## config.mk

```make
export PLATFORM = asap7
export DESIGN_NAME = moore_t_counter
export DESIGN_NICKNAME = d
export VERILOG_FILES = /design/src/rtl/moore_t_counter.sv
export SDC_FILE = /design/constraint.sdc
export NUM_CORES = 1
export LEC_CHECK = 0
export ABC_CLOCK_PERIOD_IN_PS = 180
export BUFFER_PORTS_ARGS = -buffer_cell BUFx4_ASAP7_75t_R
export CORE_AREA = 1 1 5.1 5.3
export CORNER = BC
export CTS_CLUSTER_SIZE = 8
export DETAILED_ROUTE_END_ITERATION = 6
export DIE_AREA = 0 0 6.1 6.3
export GPL_ROUTABILITY_DRIVEN = 1
export PLACE_DENSITY = 0.67
export SETUP_SLACK_MARGIN = 30.0
export SLEW_MARGIN = 5
export SYNTH_ARGS = -nofsm -noshare
export SYNTH_HDL_FRONTEND = slang
export SYNTH_SLANG_ARGS = --single-unit
```

## constraint.sdc

```tcl
# times in ps, capacitances in fF
create_clock -name clk -period 180 [get_ports clk]
set_input_delay 0 -clock clk [delete_from_list [all_inputs] [get_ports clk]]
set_output_delay 0 -clock clk [all_outputs]
set_load 3 [all_outputs]
```

## src/rtl/moore_t_counter.sv

```systemverilog
// Moore-style bank of WIDTH T flip-flops: independent toggle, chained up/down
// count, hold, parallel load, optional saturation and a registered wrap flag.
module moore_t_counter #(
    parameter int              WIDTH     = 4,
    parameter int              SATURATE  = 0,
    parameter logic [WIDTH-1:0] RESET_VAL = '0
) (
    input  logic             clk,
    input  logic             reset,
    input  logic             en,
    input  logic [1:0]       mode,
    input  logic [WIDTH-1:0] t_in,
    input  logic             load,
    input  logic [WIDTH-1:0] load_val,
    output logic [WIDTH-1:0] z,
    output logic             tc_max,
    output logic             tc_min,
    output logic             wrap
);

    typedef enum logic [1:0] {
        MODE_INDEP = 2'b00,
        MODE_UP    = 2'b01,
        MODE_DOWN  = 2'b10,
        MODE_HOLD  = 2'b11
    } mode_e;

    logic [WIDTH-1:0] q;
    logic [WIDTH-1:0] q_next;
    logic [WIDTH-1:0] t;
    logic             wrap_reg;
    logic             wrap_next;

    // NOTE: state registers use non-blocking assignments so every flop samples
    // pre-edge values; the reset is synchronous, so it lives inside the edge block.
    always_ff @(posedge clk) begin
        if (reset) begin
            q        <= RESET_VAL;
            wrap_reg <= 1'b0;
        end else begin
            q        <= q_next;
            wrap_reg <= wrap_next;
        end
    end

    // Toggle vector for each mode; a chain that runs through every bit means
    // the counter is sitting at its terminal value.
    // NOTE: every combinational output gets a default first so no path infers a latch.
    always_comb begin
        logic chain;
        t         = '0;
        wrap_next = 1'b0;
        chain     = 1'b1;
        if (en) begin
            case (mode_e'(mode))
                MODE_INDEP: t = t_in;
                MODE_UP: begin
                    for (int i = 0; i < WIDTH; i++) begin
                        t[i]  = chain;
                        chain = chain & q[i];
                    end
                end
                MODE_DOWN: begin
                    for (int i = 0; i < WIDTH; i++) begin
                        t[i]  = chain;
                        chain = chain & ~q[i];
                    end
                end
                default: t = '0;
            endcase
            if ((mode_e'(mode) == MODE_UP || mode_e'(mode) == MODE_DOWN) && chain) begin
                if (SATURATE != 0) begin
                    t = '0;
                end else begin
                    wrap_next = 1'b1;
                end
            end
        end
        q_next = q ^ t;
        if (load) begin
            q_next    = load_val;
            wrap_next = 1'b0;
        end
    end

    assign z      = q;
    assign tc_max = &q;
    assign tc_min = ~|q;
    assign wrap   = wrap_reg;

endmodule
```

Word-level counts from Yosys, hierarchy flattened
Cells that the tools add are included.

Order comparisons: 0. Shift-type cells: 0. Muxes and demuxes: 6. Bitwise logic cells: 12. Equality and inequality tests: 2. Reduce and logical (&&, ||, !) cells: 7. $add $sub $neg: 0. Divide/modulo/power cells: 0. Multipliers: 0.

Operator list (count): $pmux 4 s3 (1); $mux 4 (2); $and 1x1->1 (6); $not 1->1 (5); $reduce_and 4->1 (1); $reduce_or 4->1 (1); $xor 4x4->4 (1); $reduce_or 3->1 (1); $eq 2x1->1 const B (1); $eq 2x2->1 const B (1); $logic_not 2->1 (1); $mux 1 (2); $pmux 1 s2 (1); $logic_and 1x1->1 (1); $logic_not 1->1 (1); $logic_or 1x1->1 (1).

Bits in read-only memories: 0. Input port bits: 14. Memories kept: 0. Bits in registers: 5. RAM bits: 0. Latch bits: 0. Output and inout bits: 7.

Depth between registers and ports, before layout
Gate-level depths: netlist (run 1).

Depth after elaboration: 8. Depth in mapped cells: 5. Gate-level depth less buffers: 5.

Least setup slack after synthesis (run 1)
OpenSTA, ideal clock, no wires.

Path kind: reg2reg. Start point: register q[0], in the netlist z[0]. End point: register q[1], in the netlist z[1]. Library setup time: 8.8 ps. Arrival time: 143.1 ps. Data required time: 171.2 ps. Path slack: 28.0 ps. Stages on the path, launching flop included: 6. Path through: DFFHQNx1 -> INVx4 -> OA211x2 -> OA21x2 -> AND4x1 -> OR3x2.

Longest elaborated chain between the ends: 5.

RTL lines: from (decl) (line 28) `logic [WIDTH-1:0] q;`; from (signal assigned) (line 41) `q <= q_next;`; $not 1->1 (line 66) `chain = chain & ~q[i];`; $pmux 4 s3 (*) (line 55) `case (mode_e'(mode))`; $mux 4 (*) (line 54) `if (en) begin`; $xor 4x4->4 (*) (line 79) `q_next = q ^ t;`; $mux 4 (*) (line 80) `if (load) begin`.

Every way passes the cells marked *; elsewhere a longest branch is shown, timed or not. A chain may end at the register's enable or synchronous reset.

Worst setup path after layout (run 1)
Start point: register q[0], in the netlist z[0]. End point: register q[3], in the netlist z[3].

Longest elaborated chain between the ends: 7. Elaborated cells on any way between the ends: 9. Those cells by class: 3 x mux; 6 x bitwise.

RTL lines (line): $not 1->1 (66); $and 1x1->1 (2 in a row) (66); $pmux 4 s3 (*) (55); $mux 4 (*) (54); $xor 4x4->4 (*) (79); $mux 4 (*) (80).

Marked as above.

==> results by group, run 1 <==
Critical path
  • Critical Path Start Type: flop
  • Crit path max fanout: 6
  • Crit end category: flop
  • Crit Path Class: reg2reg
  • Required time worst endpoint: 199 ps
  • CP endpoint: z[3]$_SDFF_PP0_
  • R2R Setup Slk: 33 ps
  • Critical Path AT: 166 ps
  • Crit path from: z[0]$_SDFF_PP0_
  • Worst reg2reg path endpoint: z[3]$_SDFF_PP0_
  • Reg2reg start: z[0]$_SDFF_PP0_
  • Reg2Reg Depth: 5

Global routing
  • Most Crowded Layer GR: M2
  • M3 global-route usage: 0.0895
  • First-pass GRT wire length: 249 um
  • Number of global-route vias before repair: 618
  • Total Routing Usage GR: 0.0529
  • Pin count of the biggest net entering global routing: 11
  • GR Layer Usage M2: 0.106
  • Remaining global-route overflow: 0
  • GR Util M4: 0.0275

Place
  • Buffers added on ports: 20
  • Post-DP Area: 9.14 um^2
  • Detailed placement HPWL: 116 um
  • GPL Wtd Cong: 0.482
  • DP Worst Slack: 27.7 ps

CTS
  • TritonCTS buffer count: 3
  • CTS tree: built
  • CTS Sinks: 5
  • Clk Latency, worst-skew pair: 27 ps
  • Clock root buffer: BUFx2
  • Max clock buf depth: 2
  • Reg clk slew, reported paths: 9 ps
  • H-tree depth: 1
  • Post-CTS Resized: 0

Drt
  • WL final: 146 um
  • Vias: 594
  • Routed vias/inst: 5.26
  • DRC: 0
  • Post-DRT Antenna Nets: 0
  • Wire per inst: 1.29 um
  • Drt initial violations: 20
  • First-pass DRT Iterations: 3

Logic synthesis
  • Gate Count Post-Synth: 57
  • Sequential fraction of the synthesis area: 0.230
  • Synth area leader: DFFHQNx1
  • Share of Yosys cell area claimed by the top area cell type: 0.230
  • Yosys warning total: 1
  • Synth cell types: 21
  • Syn_nets: 71
  • Number of synthesized register bits: 5
  • Syn_area_per_cell: 0.111 um^2
  • Area contributors post-synth: DFFHQNx1 23%, NOR2x1 8.3%, OR3x1 8.3%, OA211x2 7.4%, AND3x1 6.9%
  • Mapped cell area: 6.34 um^2

Finish
  • Diodes inserted: 0
  • Fin nets: 98
  • Synth-to-layout area growth: 52.4%
  • Share of layout cells above drive strength 1: 0.590
  • # fillers: 96
  • Largest register FFs: 4
  • Final instance area: 9.67 um^2

Floorplanning
  • Chip width: 6.10 um
  • Die H: 6.30 um
  • Core area: 16.4 um^2
  • Total die area: 38.4 um^2
  • Initial Utilization: 0.387
  • Std-Cell Rows: 15
  • Ports: 21

STA
  • Final Hold Viols: 0
  • Tcrit/Tclk final: 0.818
  • Final min period: 147 ps
  • Peak Freq: 6790 MHz
  • Total negative slack: 0 ps
  • Unrepaired setup endpoints after global routing: yes
  • Setup violations, final: 0
  • Final worst slack: 32.8 ps
  • Tightest Pin Transition: 38.0 ps
  • Max-slew headroom: 0.881
  • Worst clock skew: 1.09 ps
  • Max Transition Viols Final: 0

Power
  • LEAKAGE: 0.00636 uW
  • Worst vdd ir: 0.00364 V
  • PD cells: 16000 nW/um^2

Run
  • Max-cap viol count: 0

Worst hold path
  • Worst hold path type: in2reg
  • WHS Path Cells: 3

Outcome
  • Status: complete, no violations
-- worst max-delay path, cell delays in order, from the launching register on --
cell,delay (ps)
DFFHQNx2,52
OR3x2,31
NOR2x1,8
OA211x2,21
OA21x2,16
OR3x1,10
-- cells in the mapped netlist (all sizes together) --
master and n:
OA211 4, AND4 5, AND2 3, DFFHQN 5, NOR3 1, BUF 1
INV 10, AO32 2, OA21 3, AND5 1, AND3 5, NOR2 6
NAND2 1, XNOR2 1, OR3 9
-- final cells by class --
class,count,area (um^2),area share
clock buffer,4,0.292,0.0302
inverter,10,0.583,0.0603
multi-input combinational,41,4.16,0.430
sequential,5,1.49,0.154
tap,30,0.875,0.0905
timing repair buffer,23,2.27,0.235
-- worst min path at each step --
stage,start,end,slack [ps]
2_1_floorplan,reset,z[0]$_SDFF_PP0_,-2
5_1_grt,reset,z[0]$_SDFF_PP0_,3
4_1_cts,reset,z[0]$_SDFF_PP0_,3
3_3_place_gp,reset,z[0]$_SDFF_PP0_,20
3_5_place_dp,reset,z[0]$_SDFF_PP0_,20
6_report,reset,z[0]$_SDFF_PP0_,3
-- layer usage --
layer | vias up | wire length [um]
M6 | 0 | 0
M4 | 13 | 17
M7 | - | 0
M1 | 254 | -
M5 | 0 | 11
M3 | 41 | 64
M2 | 286 | 52
-- logic make-up after synthesis --
family	count (synthesis)	synth area share
simple gates	31	0.469
xor+xnor	1	0.0276
flops	5	0.230
buf+inv	11	0.115
compound gates	9	0.159
-- cell usage in the layout (no fill, tap or decap) --
cell      count
AND5x1        1
OR3x2         3
OR3x1         6
NOR2x1        6
DFFHQNx1      3
NOR3x1        1
NAND2x1       1
XNOR2x1       1
AND4x1        2
BUFx4        20
AND3x1        5
OA211x2       4
INVx3         1
BUFx3         1
OA21x2        3
INVx2         1
AO32x1        2
AND4x2        3
AND2x2        3
INVx1         6
BUFx2         6
INVx4         1
INVx5         1
DFFHQNx2      2
-- power by group --
| part | internal (uW) | switching, uW |
|---|---|---|
| registers | 46.5 | 5.46 |
| logic | 32.4 | 23.1 |
| clock network | 29.1 | 18.6 |
-- what timing repair did --
| item | 4_1_cts | 5_1_grt |
|---|---|---|
| setup endpoints to repair | 0 | 2 |
| setup buffers | 0 | 1 |
| hold buffers | 2 | 0 |
| endpoints found under the hold margin | 2 | 0 |
-- per-stage QoR --
stage,util,total power [uW],instances,hold slack [ps]
floorplan,-,84.0,57,-2.27
global placement,0.557,107,106,19.7
detailed placement,0.557,107,106,20.0
CTS,0.584,155,112,2.70
global route,0.589,160,113,2.95
finish,0.589,155,113,2.96
No activity file was read; power rests on OpenSTA's default activity.
==> run 2, diff against run 1 <==
--- a/config.mk
+++ b/config.mk
@@ -5,13 +5,14 @@
 export SDC_FILE = /design/constraint.sdc
 export NUM_CORES = 1
 export LEC_CHECK = 0
-export ABC_CLOCK_PERIOD_IN_PS = 180
+export ABC_AREA = 1
+export ABC_CLOCK_PERIOD_IN_PS = 140
 export BUFFER_PORTS_ARGS = -buffer_cell BUFx4_ASAP7_75t_R
-export CORE_AREA = 1 1 5.1 5.3
+export CORE_MARGIN = 1
+export CORE_UTILIZATION = 40
 export CORNER = BC
 export CTS_CLUSTER_SIZE = 8
 export DETAILED_ROUTE_END_ITERATION = 6
-export DIE_AREA = 0 0 6.1 6.3
 export GPL_ROUTABILITY_DRIVEN = 1
 export PLACE_DENSITY = 0.67
 export SETUP_SLACK_MARGIN = 30.0
==> constraint.sdc (replaced) <==
# times in ps, capacitances in fF
create_clock -name clk -period 140 [get_ports clk]
set_input_delay 0 -clock clk [delete_from_list [all_inputs] [get_ports clk]]
set_output_delay 0 -clock clk [all_outputs]
set_load 3 [all_outputs]
==> run 2 against run 1 <==
Against the previous run:
- the flow now finishes with violations (negative setup slack)
- sequential power is 22% higher
- clock skew is 0.31 ps higher
- via count is 14% higher
- setup slack worse by 39 ps
- total power is 59% higher
- sequential share of layout area is 3.6 points lower
- global-route usage hardly changed
- combinational power is 120% higher
- worst hold slack better by 1.6 ps
- routed wire length is 8.2% higher
- critical endpoint is now z[1]$_SDFF_PP0_
==> results by group, run 2 <==
STA
  • Worst clock skew: 1.40 ps (+0.314 ps)
  • Final worst slack: -6.50 ps (-39.3 ps)
  • Total negative slack: -16.7 ps (-16.7 ps)
  • Tightest Pin Transition: 44.8 ps (+6.85 ps)
  • Peak Freq: 6830 MHz (+0.46%)
  • Max-slew headroom: 0.860 (-0.0214)
  • Setup violations, final: 5 (+5)
  • Tcrit/Tclk final: 1.05 (+0.229)
  • Final min period: 147 ps (-0.673 ps)
  • Max Transition Viols Final: 0 (unchanged)
  • Unrepaired setup endpoints after global routing: yes
  • Final Hold Viols: 0 (unchanged)

Drt
  • WL final: 158 um (+8.2%)
  • Vias: 678 (+14%)
  • First-pass DRT Iterations: 1 (-2)
  • Wire per inst: 1.17 um (-9.4%)
  • Post-DRT Antenna Nets: 0 (unchanged)
  • Routed vias/inst: 5.02 (-4.5%)
  • Drt initial violations: 0 (-100%)
  • DRC: 0 (unchanged)

Finish
  • Post-Route Utilization: 0.725 (+0.136)
  • Diodes inserted: 0 (unchanged)
  • Most common cell after layout, fill and taps aside: BUFx4
  • Largest register FFs: 4 (unchanged)
  • Synth-to-layout area growth: 69.4%
  • Non-filler cells, final: 135 (+19%)
  • Fin nets: 120 (+22%)
  • Final instance area: 12.5 um^2 (+30%)
  • Commonest cells after routing, fill and taps aside: 15 x BUFx4, 11 x OAI21x1, 10 x BUFx3, 9 x BUFx2, 8 x AOI21x1
  • Share of layout cells above drive strength 1: 0.581 (-0.00941)

Power
  • PD cells: 19600 nW/um^2 (+22%)
  • Final Power: 246 uW (+59%)
  • Worst vdd ir: 0.00723 V (+98%)
  • LEAKAGE: 0.00838 uW (+32%)

Logic synthesis
  • Share of Yosys cell area claimed by the top area cell type: 0.197 (-0.0326)
  • Ys async rst share: 0 (unchanged)
  • Yosys warning total: 1 (unchanged)
  • Synth area leader: DFFHQNx1
  • Mapped cell area: 7.39 um^2 (+17%)
  • Post-synth top cells: 11 x OAI21x1, 8 x AOI21x1, 8 x INVx1
  • Synth cell types: 18 (-14%)
  • Sequential fraction of the synthesis area: 0.197 (-0.0326)
  • Syn_area_per_cell: 0.116 um^2 (+3.8%)
  • Area contributors post-synth: DFFHQNx1 20%, OAI21x1 17%, AOI21x1 13%, NAND3x1 8.7%, NAND2x1 7.1%
  • Number of synthesized register bits: 5 (unchanged)
  • Most used DFF post-synth: DFFHQNx1
  • Most common cell in the netlist: OAI21x1
  • Gate Count Post-Synth: 64 (+12%)
  • Syn_nets: 78 (+9.9%)

Floorplanning
  • Core area: 17.3 um^2 (+5.3%)
  • Std-Cell Rows: 15 (unchanged)
  • Total die area: 39.7 um^2 (+3.2%)
  • Die H: 6.30 um (about the same)
  • Chip width: 6.30 um (+3.2%)
  • Ports: 21 (unchanged)
  • Initial Utilization: 0.428 (+0.0412)

Critical path
  • Critical Path AT: 165 ps (about the same)
  • Cell Chain, Critical Path: BUFx6f > BUFx6f > INVx6 > OAI21x1 > OAI21x1 > NAND2x1 > NAND2x1 > AOI21x1 > AOI21x1
  • Crit Path Class: reg2reg
  • CP max-delay cell: DFFHQNx1
  • Crit path max fanout: 5 (-1)
  • Worst path max stage delay: 40 ps (-12 ps)
  • Critical Path Start Type: flop
  • Crit end category: flop
  • Required time worst endpoint: 158 ps (-41 ps)

Place
  • GPL Wtd Cong: 0.477 (-1.1%)
  • Buffers added on ports: 20 (unchanged)
  • Post-DP Area: 10.3 um^2 (+13%)
  • Detailed placement HPWL: 124 um (+6.6%)
  • Placed cells: 114 (+7.5%)

Global routing
  • Number of global-route vias before repair: 714 (+16%)
  • First-pass GRT wire length: 277 um (+11%)
  • GR Util M4: 0.0309 (+0.00340)
  • Total Routing Usage GR: 0.0528 (-0.000130)
  • Most Crowded Layer GR: M3
  • GR Layer Usage M2: 0.0941 (-0.0122)
  • Remaining global-route overflow: 0 (unchanged)
  • Pin count of the biggest net entering global routing: 8 (-3)
  • M3 global-route usage: 0.109 (+0.0200)

CTS
  • CTS Sinks: 5 (unchanged)
  • Reg clk slew, reported paths: 10 ps (about the same)
  • Clk Latency, worst-skew pair: 27 ps (about the same)
  • CTS tree: built
  • TritonCTS buffer count: 3 (unchanged)
  • Clock root buffer: BUFx2
  • Max clock buf depth: 2 (unchanged)
  • H-tree depth: 1 (unchanged)

Outcome
  • Failing checks: negative setup slack
  • Status: complete, but fails checks

Run
  • Max-cap viol count: 0 (unchanged)

Worst hold path
  • Worst hold path type: in2reg
==> run 2: kinds of logic after synthesis <==
| kind of cell | after synthesis | synth area share |
|---|---|---|
| AND/OR/NAND/NOR | 20 | 0.284 |
| buffers and inverters | 15 | 0.136 |
| XOR/XNOR | 2 | 0.0434 |
| AO/OA/AOI/OAI | 22 | 0.339 |
| flip-flops | 5 | 0.197 |
==> run 2: path summary, 6_finish.rpt <==
kind / startpoint / to / slack, ps / cells after the start
worst max-delay path: z[0]$_SDFF_PP0_ / z[1]$_SDFF_PP0_ / -7 / 9
worst min-delay path: load_val[2] / z[2]$_SDFF_PP0_ / 5 / 4
worst max register to register: z[0]$_SDFF_PP0_ / z[1]$_SDFF_PP0_ / -7 / 9
worst min register to register: z[2]$_SDFF_PP0_ / z[2]$_SDFF_PP0_ / 58 / 3
==> run 2: final cells by class <==
class	instances	area, um^2
Inverter	12	0.700
Timing Repair Buffer	40	4.14
Multi-Input combinational cell	44	5.04
Tap cell	30	0.875
Clock buffer	4	0.292
Sequential cell	5	1.47
Fill cell	98	4.75
==> run 2: per-stage QoR <==
step,setup slack (ps),hold slack (ps)
after CTS,-5.46,5.04
after detailed placement,1.43,21.6
after global placement,1.95,21.4
after floorplan,2.06,1.49
after global routing,-9.91,4.62
final,-6.50,4.58
==> run 2: repair_timing <==
action	in CTS	in global routing
hold endpoints to repair	4	0
setup buffers	9	3
resized for setup	14	2
gates cloned	0	0
setup endpoints to repair	10	10
pin swaps	5	3
hold buffers	5	0
==> run 2: routing by layer <==
layer	routed length [um]	share of wire	vias to the layer above
M7	0	0	-
M5	10	0.063	0
M1	-	-	288
M4	13	0.082	10
M2	57	0.36	350
M6	0	0	0
M3	76	0.48	30
==> run 2: where the power goes <==
| part | switching, uW | total [uW] | internal (uW) | leakage, uW |
|---|---|---|---|---|
| Sequential | 4.47 | 63.5 | 59.0 | 0.000842 |
| Clock | 23.5 | 61.0 | 37.5 | 0.000174 |
| Combinational | 55.8 | 122 | 65.6 | 0.00736 |
==> run 2: critical path: cells and delay by family, from the launching register on <==
kind,cells,cell delay [ps]
AOI/OAI and AO/OA,4,35
DFF,1,40
buffers and inverters,3,37
and+or+nand+nor,2,23
==> run 3, diff against run 2 <==
--- a/config.mk
+++ b/config.mk
@@ -6,7 +6,7 @@
 export NUM_CORES = 1
 export LEC_CHECK = 0
 export ABC_AREA = 1
-export ABC_CLOCK_PERIOD_IN_PS = 140
+export ABC_CLOCK_PERIOD_IN_PS = 160
 export BUFFER_PORTS_ARGS = -buffer_cell BUFx4_ASAP7_75t_R
 export CORE_MARGIN = 1
 export CORE_UTILIZATION = 40
@@ -14,6 +14,7 @@
 export CTS_CLUSTER_SIZE = 8
 export DETAILED_ROUTE_END_ITERATION = 6
 export GPL_ROUTABILITY_DRIVEN = 1
+export MAX_ROUTING_LAYER = M5
 export PLACE_DENSITY = 0.67
 export SETUP_SLACK_MARGIN = 30.0
 export SLEW_MARGIN = 5
==> constraint.sdc (replaced) <==
# times in ps, capacitances in fF
create_clock -name clk -period 160 [get_ports clk]
set_input_delay 0 -clock clk [delete_from_list [all_inputs] [get_ports clk]]
set_output_delay 0 -clock clk [all_outputs]
set_load 3 [all_outputs]
==> run 3 against run 2 <==
Against the previous run:
- the flow now finishes without violations
- non-clock buffer count shrank 10
- sequential power shrank 9.3%
- clock-buffer cell count is the same
- sequential share of layout area grew 1.3 points
- setup slack gained 27 ps
- worst hold slack gained 0.20 ps
- cell count shrank 7.4%
- critical path depth shrank 3
- fmax grew 4.7%
- critical endpoint is now z[3]$_SDFF_PP0_
- largest cell class unchanged
==> results by group, run 3 (same netlist as run 2, synthesis figures left out) <==
Critical path
  • R2R Setup Slk: 20 ps (+27 ps)
  • Crit Path Class: reg2reg
  • Cell Chain, Critical Path: NOR2x1 > NAND2x1 > OAI21x1 > OAI21x1 > OR2x2 > AOI21x1
  • Crit-path most repeated cell: OAI21x1
  • Required time worst endpoint: 176 ps (+18 ps)
  • WP buf/inv: 0 (-3)
  • Crit path from: z[0]$_SDFF_PP0_
  • CP endpoint: z[3]$_SDFF_PP0_
  • Critical Path AT: 156 ps (-9 ps)
  • Crit path max fanout: 5 (unchanged)
  • CP top delay family: flip-flops
  • Stages on worst setup path: 6 (-3)
  • Critical Path Start Type: flop
  • Worst reg2reg path endpoint: z[3]$_SDFF_PP0_
  • Worst path max stage delay: 54 ps (+14 ps)
  • CP max-delay cell: DFFHQNx2
  • Reg2reg start: z[0]$_SDFF_PP0_
  • Crit end category: flop
  • Reg2Reg Depth: 6 (-3)

CTS
  • H-tree depth: 1 (unchanged)
  • CTS tree: built
  • CTS Sinks: 5 (unchanged)
  • Max clock buf depth: 2 (unchanged)
  • Clk Latency, worst-skew pair: 26 ps (about the same)
  • Clock root buffer: BUFx2
  • Reg clk slew, reported paths: 9 ps (about the same)
  • TritonCTS buffer count: 3 (unchanged)

Finish
  • Synth-to-layout area growth: 53.6%
  • Most common cell after layout, fill and taps aside: BUFx4
  • Post-Route Utilization: 0.657 (-0.0675)
  • Diodes inserted: 0 (unchanged)
  • Commonest cells after routing, fill and taps aside: 18 x BUFx4, 11 x OAI21x1, 9 x BUFx2, 8 x INVx1, 8 x AOI21x1
  • Largest register FFs: 4 (unchanged)
  • Share of layout cells above drive strength 1: 0.516 (-0.0652)
  • # fillers: 107 (+9.2%)
  • Fin nets: 110 (-8.3%)

Place
  • Detailed placement HPWL: 114 um (-7.8%)
  • GPL Wtd Cong: 0.493 (+3.5%)
  • Buffers added on ports: 20 (unchanged)

Power
  • Final Power: 197 uW (-20%)
  • PD cells: 17300 nW/um^2 (-12%)
  • LEAKAGE: 0.00696 uW (-17%)
  • Worst vdd ir: 0.00574 V (-21%)

Drt
  • Top sig layer: M5
  • WL final: 137 um (-13%)
  • M2 wire length: 57 um (unchanged)
  • DRC: 0 (unchanged)
  • First-pass DRT Iterations: 4 (+3)
  • Vias: 583 (-14%)
  • Routed vias/inst: 4.66 (-7.1%)
  • M4 wire len: 8 um (-38%)
  • M3 wire len: 61 um (-20%)
  • Post-DRT Antenna Nets: 0 (unchanged)
  • Drt initial violations: 3 (+3)
  • Wire per inst: 1.10 um (-6.4%)

Floorplanning
  • Std-Cell Rows: 15 (unchanged)
  • Initial Utilization: 0.428 (unchanged)
  • Die H: 6.30 um (unchanged)
  • Ports: 21 (unchanged)
  • Total die area: 39.7 um^2 (unchanged)
  • Chip width: 6.30 um (unchanged)
  • Core area: 17.3 um^2 (unchanged)

STA
  • Final Hold Viols: 0 (unchanged)
  • Worst clock skew: 0.946 ps (-0.454 ps)
  • Setup violations, final: 0 (-5)
  • Max-slew headroom: 0.863 (+0.00354)
  • Total negative slack: 0 ps (+16.7 ps)
  • Tightest Pin Transition: 43.7 ps (-1.13 ps)
  • Tcrit/Tclk final: 0.874 (-0.172)
  • Peak Freq: 7150 MHz (+4.7%)
  • Final min period: 140 ps (-6.62 ps)
  • Unrepaired setup endpoints after global routing: yes
  • Max Transition Viols Final: 0 (unchanged)

Global routing
  • Number of global-route vias before repair: 603 (-16%)
  • Pin count of the biggest net entering global routing: 8 (unchanged)
  • Remaining global-route overflow: 0 (unchanged)
  • Total Routing Usage GR: 0.0628 (+0.0101)
  • First-pass GRT wire length: 247 um (-11%)

Outcome
  • Status: complete, no violations

Worst hold path
  • Worst hold path type: in2reg

Run
  • Max-cap viol count: 0 (unchanged)
==> run 3: timing repair <==
| item | in CTS | in global routing |
|---|---|---|
| setup buffers | 4 | 1 |
| resized for setup | 6 | 1 |
| endpoints found under the hold margin | 4 | 0 |
| hold buffers | 5 | 0 |
| endpoints found under the setup margin | 6 | 6 |
| pin swaps | 7 | 7 |
==> run 3: layout make-up <==
type | instances | area (um^2) | share of cell area
multi-input combinational | 44 | 5.06 | 0.445
tap | 30 | 0.875 | 0.0770
inverter | 12 | 0.627 | 0.0552
timing repair buffer | 30 | 3.02 | 0.266
sequential | 5 | 1.49 | 0.131
clock buffer | 4 | 0.292 | 0.0257
==> run 3: layer usage <==
| metal | vias to the layer above | global-route usage |
|---|---|---|
| M1 | 266 | - |
| M2 | 283 | 0.101 |
| M3 | 25 | 0.0876 |
| M4 | 9 | 0.0206 |
| M5 | 0 | 0.0295 |
| M6 | 0 | - |
| M7 | - | - |
==> run 3: worst min path at each step <==
stage	startpoint	end	slack [ps]	depth (start not counted)
6_report	reset	z[2]$_SDFF_PP0_	5	4
5_1_grt	load_val[2]	z[2]$_SDFF_PP0_	5	4
4_1_cts	reset	z[2]$_SDFF_PP0_	5	4
3_5_place_dp	load_val[3]	z[3]$_SDFF_PP0_	22	3
3_3_place_gp	load_val[2]	z[2]$_SDFF_PP0_	21	3
2_1_floorplan	load	z[1]$_SDFF_PP0_	1	2
==> run 3: through the flow <==
stage          cells  hold WS [ps]  instance area [um^2]  setup WS, ps
6_report         125          4.78                  11.4          20.1
5_1_grt          125          4.75                  11.4          15.2
4_1_cts          124          4.89                  11.2          19.5
3_5_place_dp     111          21.6                  9.93          11.5
3_3_place_gp     111          21.4                  9.93          12.2
2_1_floorplan     64          1.49                  7.39          21.9
==> run 3: where the power goes <==
part | leakage (uW) | switching (uW) | internal (uW)
Clock | 0.000174 | 18.9 | 32.7
Combinational | 0.00591 | 42.1 | 45.4
Sequential | 0.000881 | 5.61 | 52.0
Total | 0.00696 | 66.6 | 130
==> run 3: worst register-to-register path: stages (launching register included) <==
cell	delay, ps
DFFHQNx2	54
NOR2x1	13
NAND2x1	13
OAI21x1	12
OAI21x1	10
OR2x2	19
AOI21x1	8
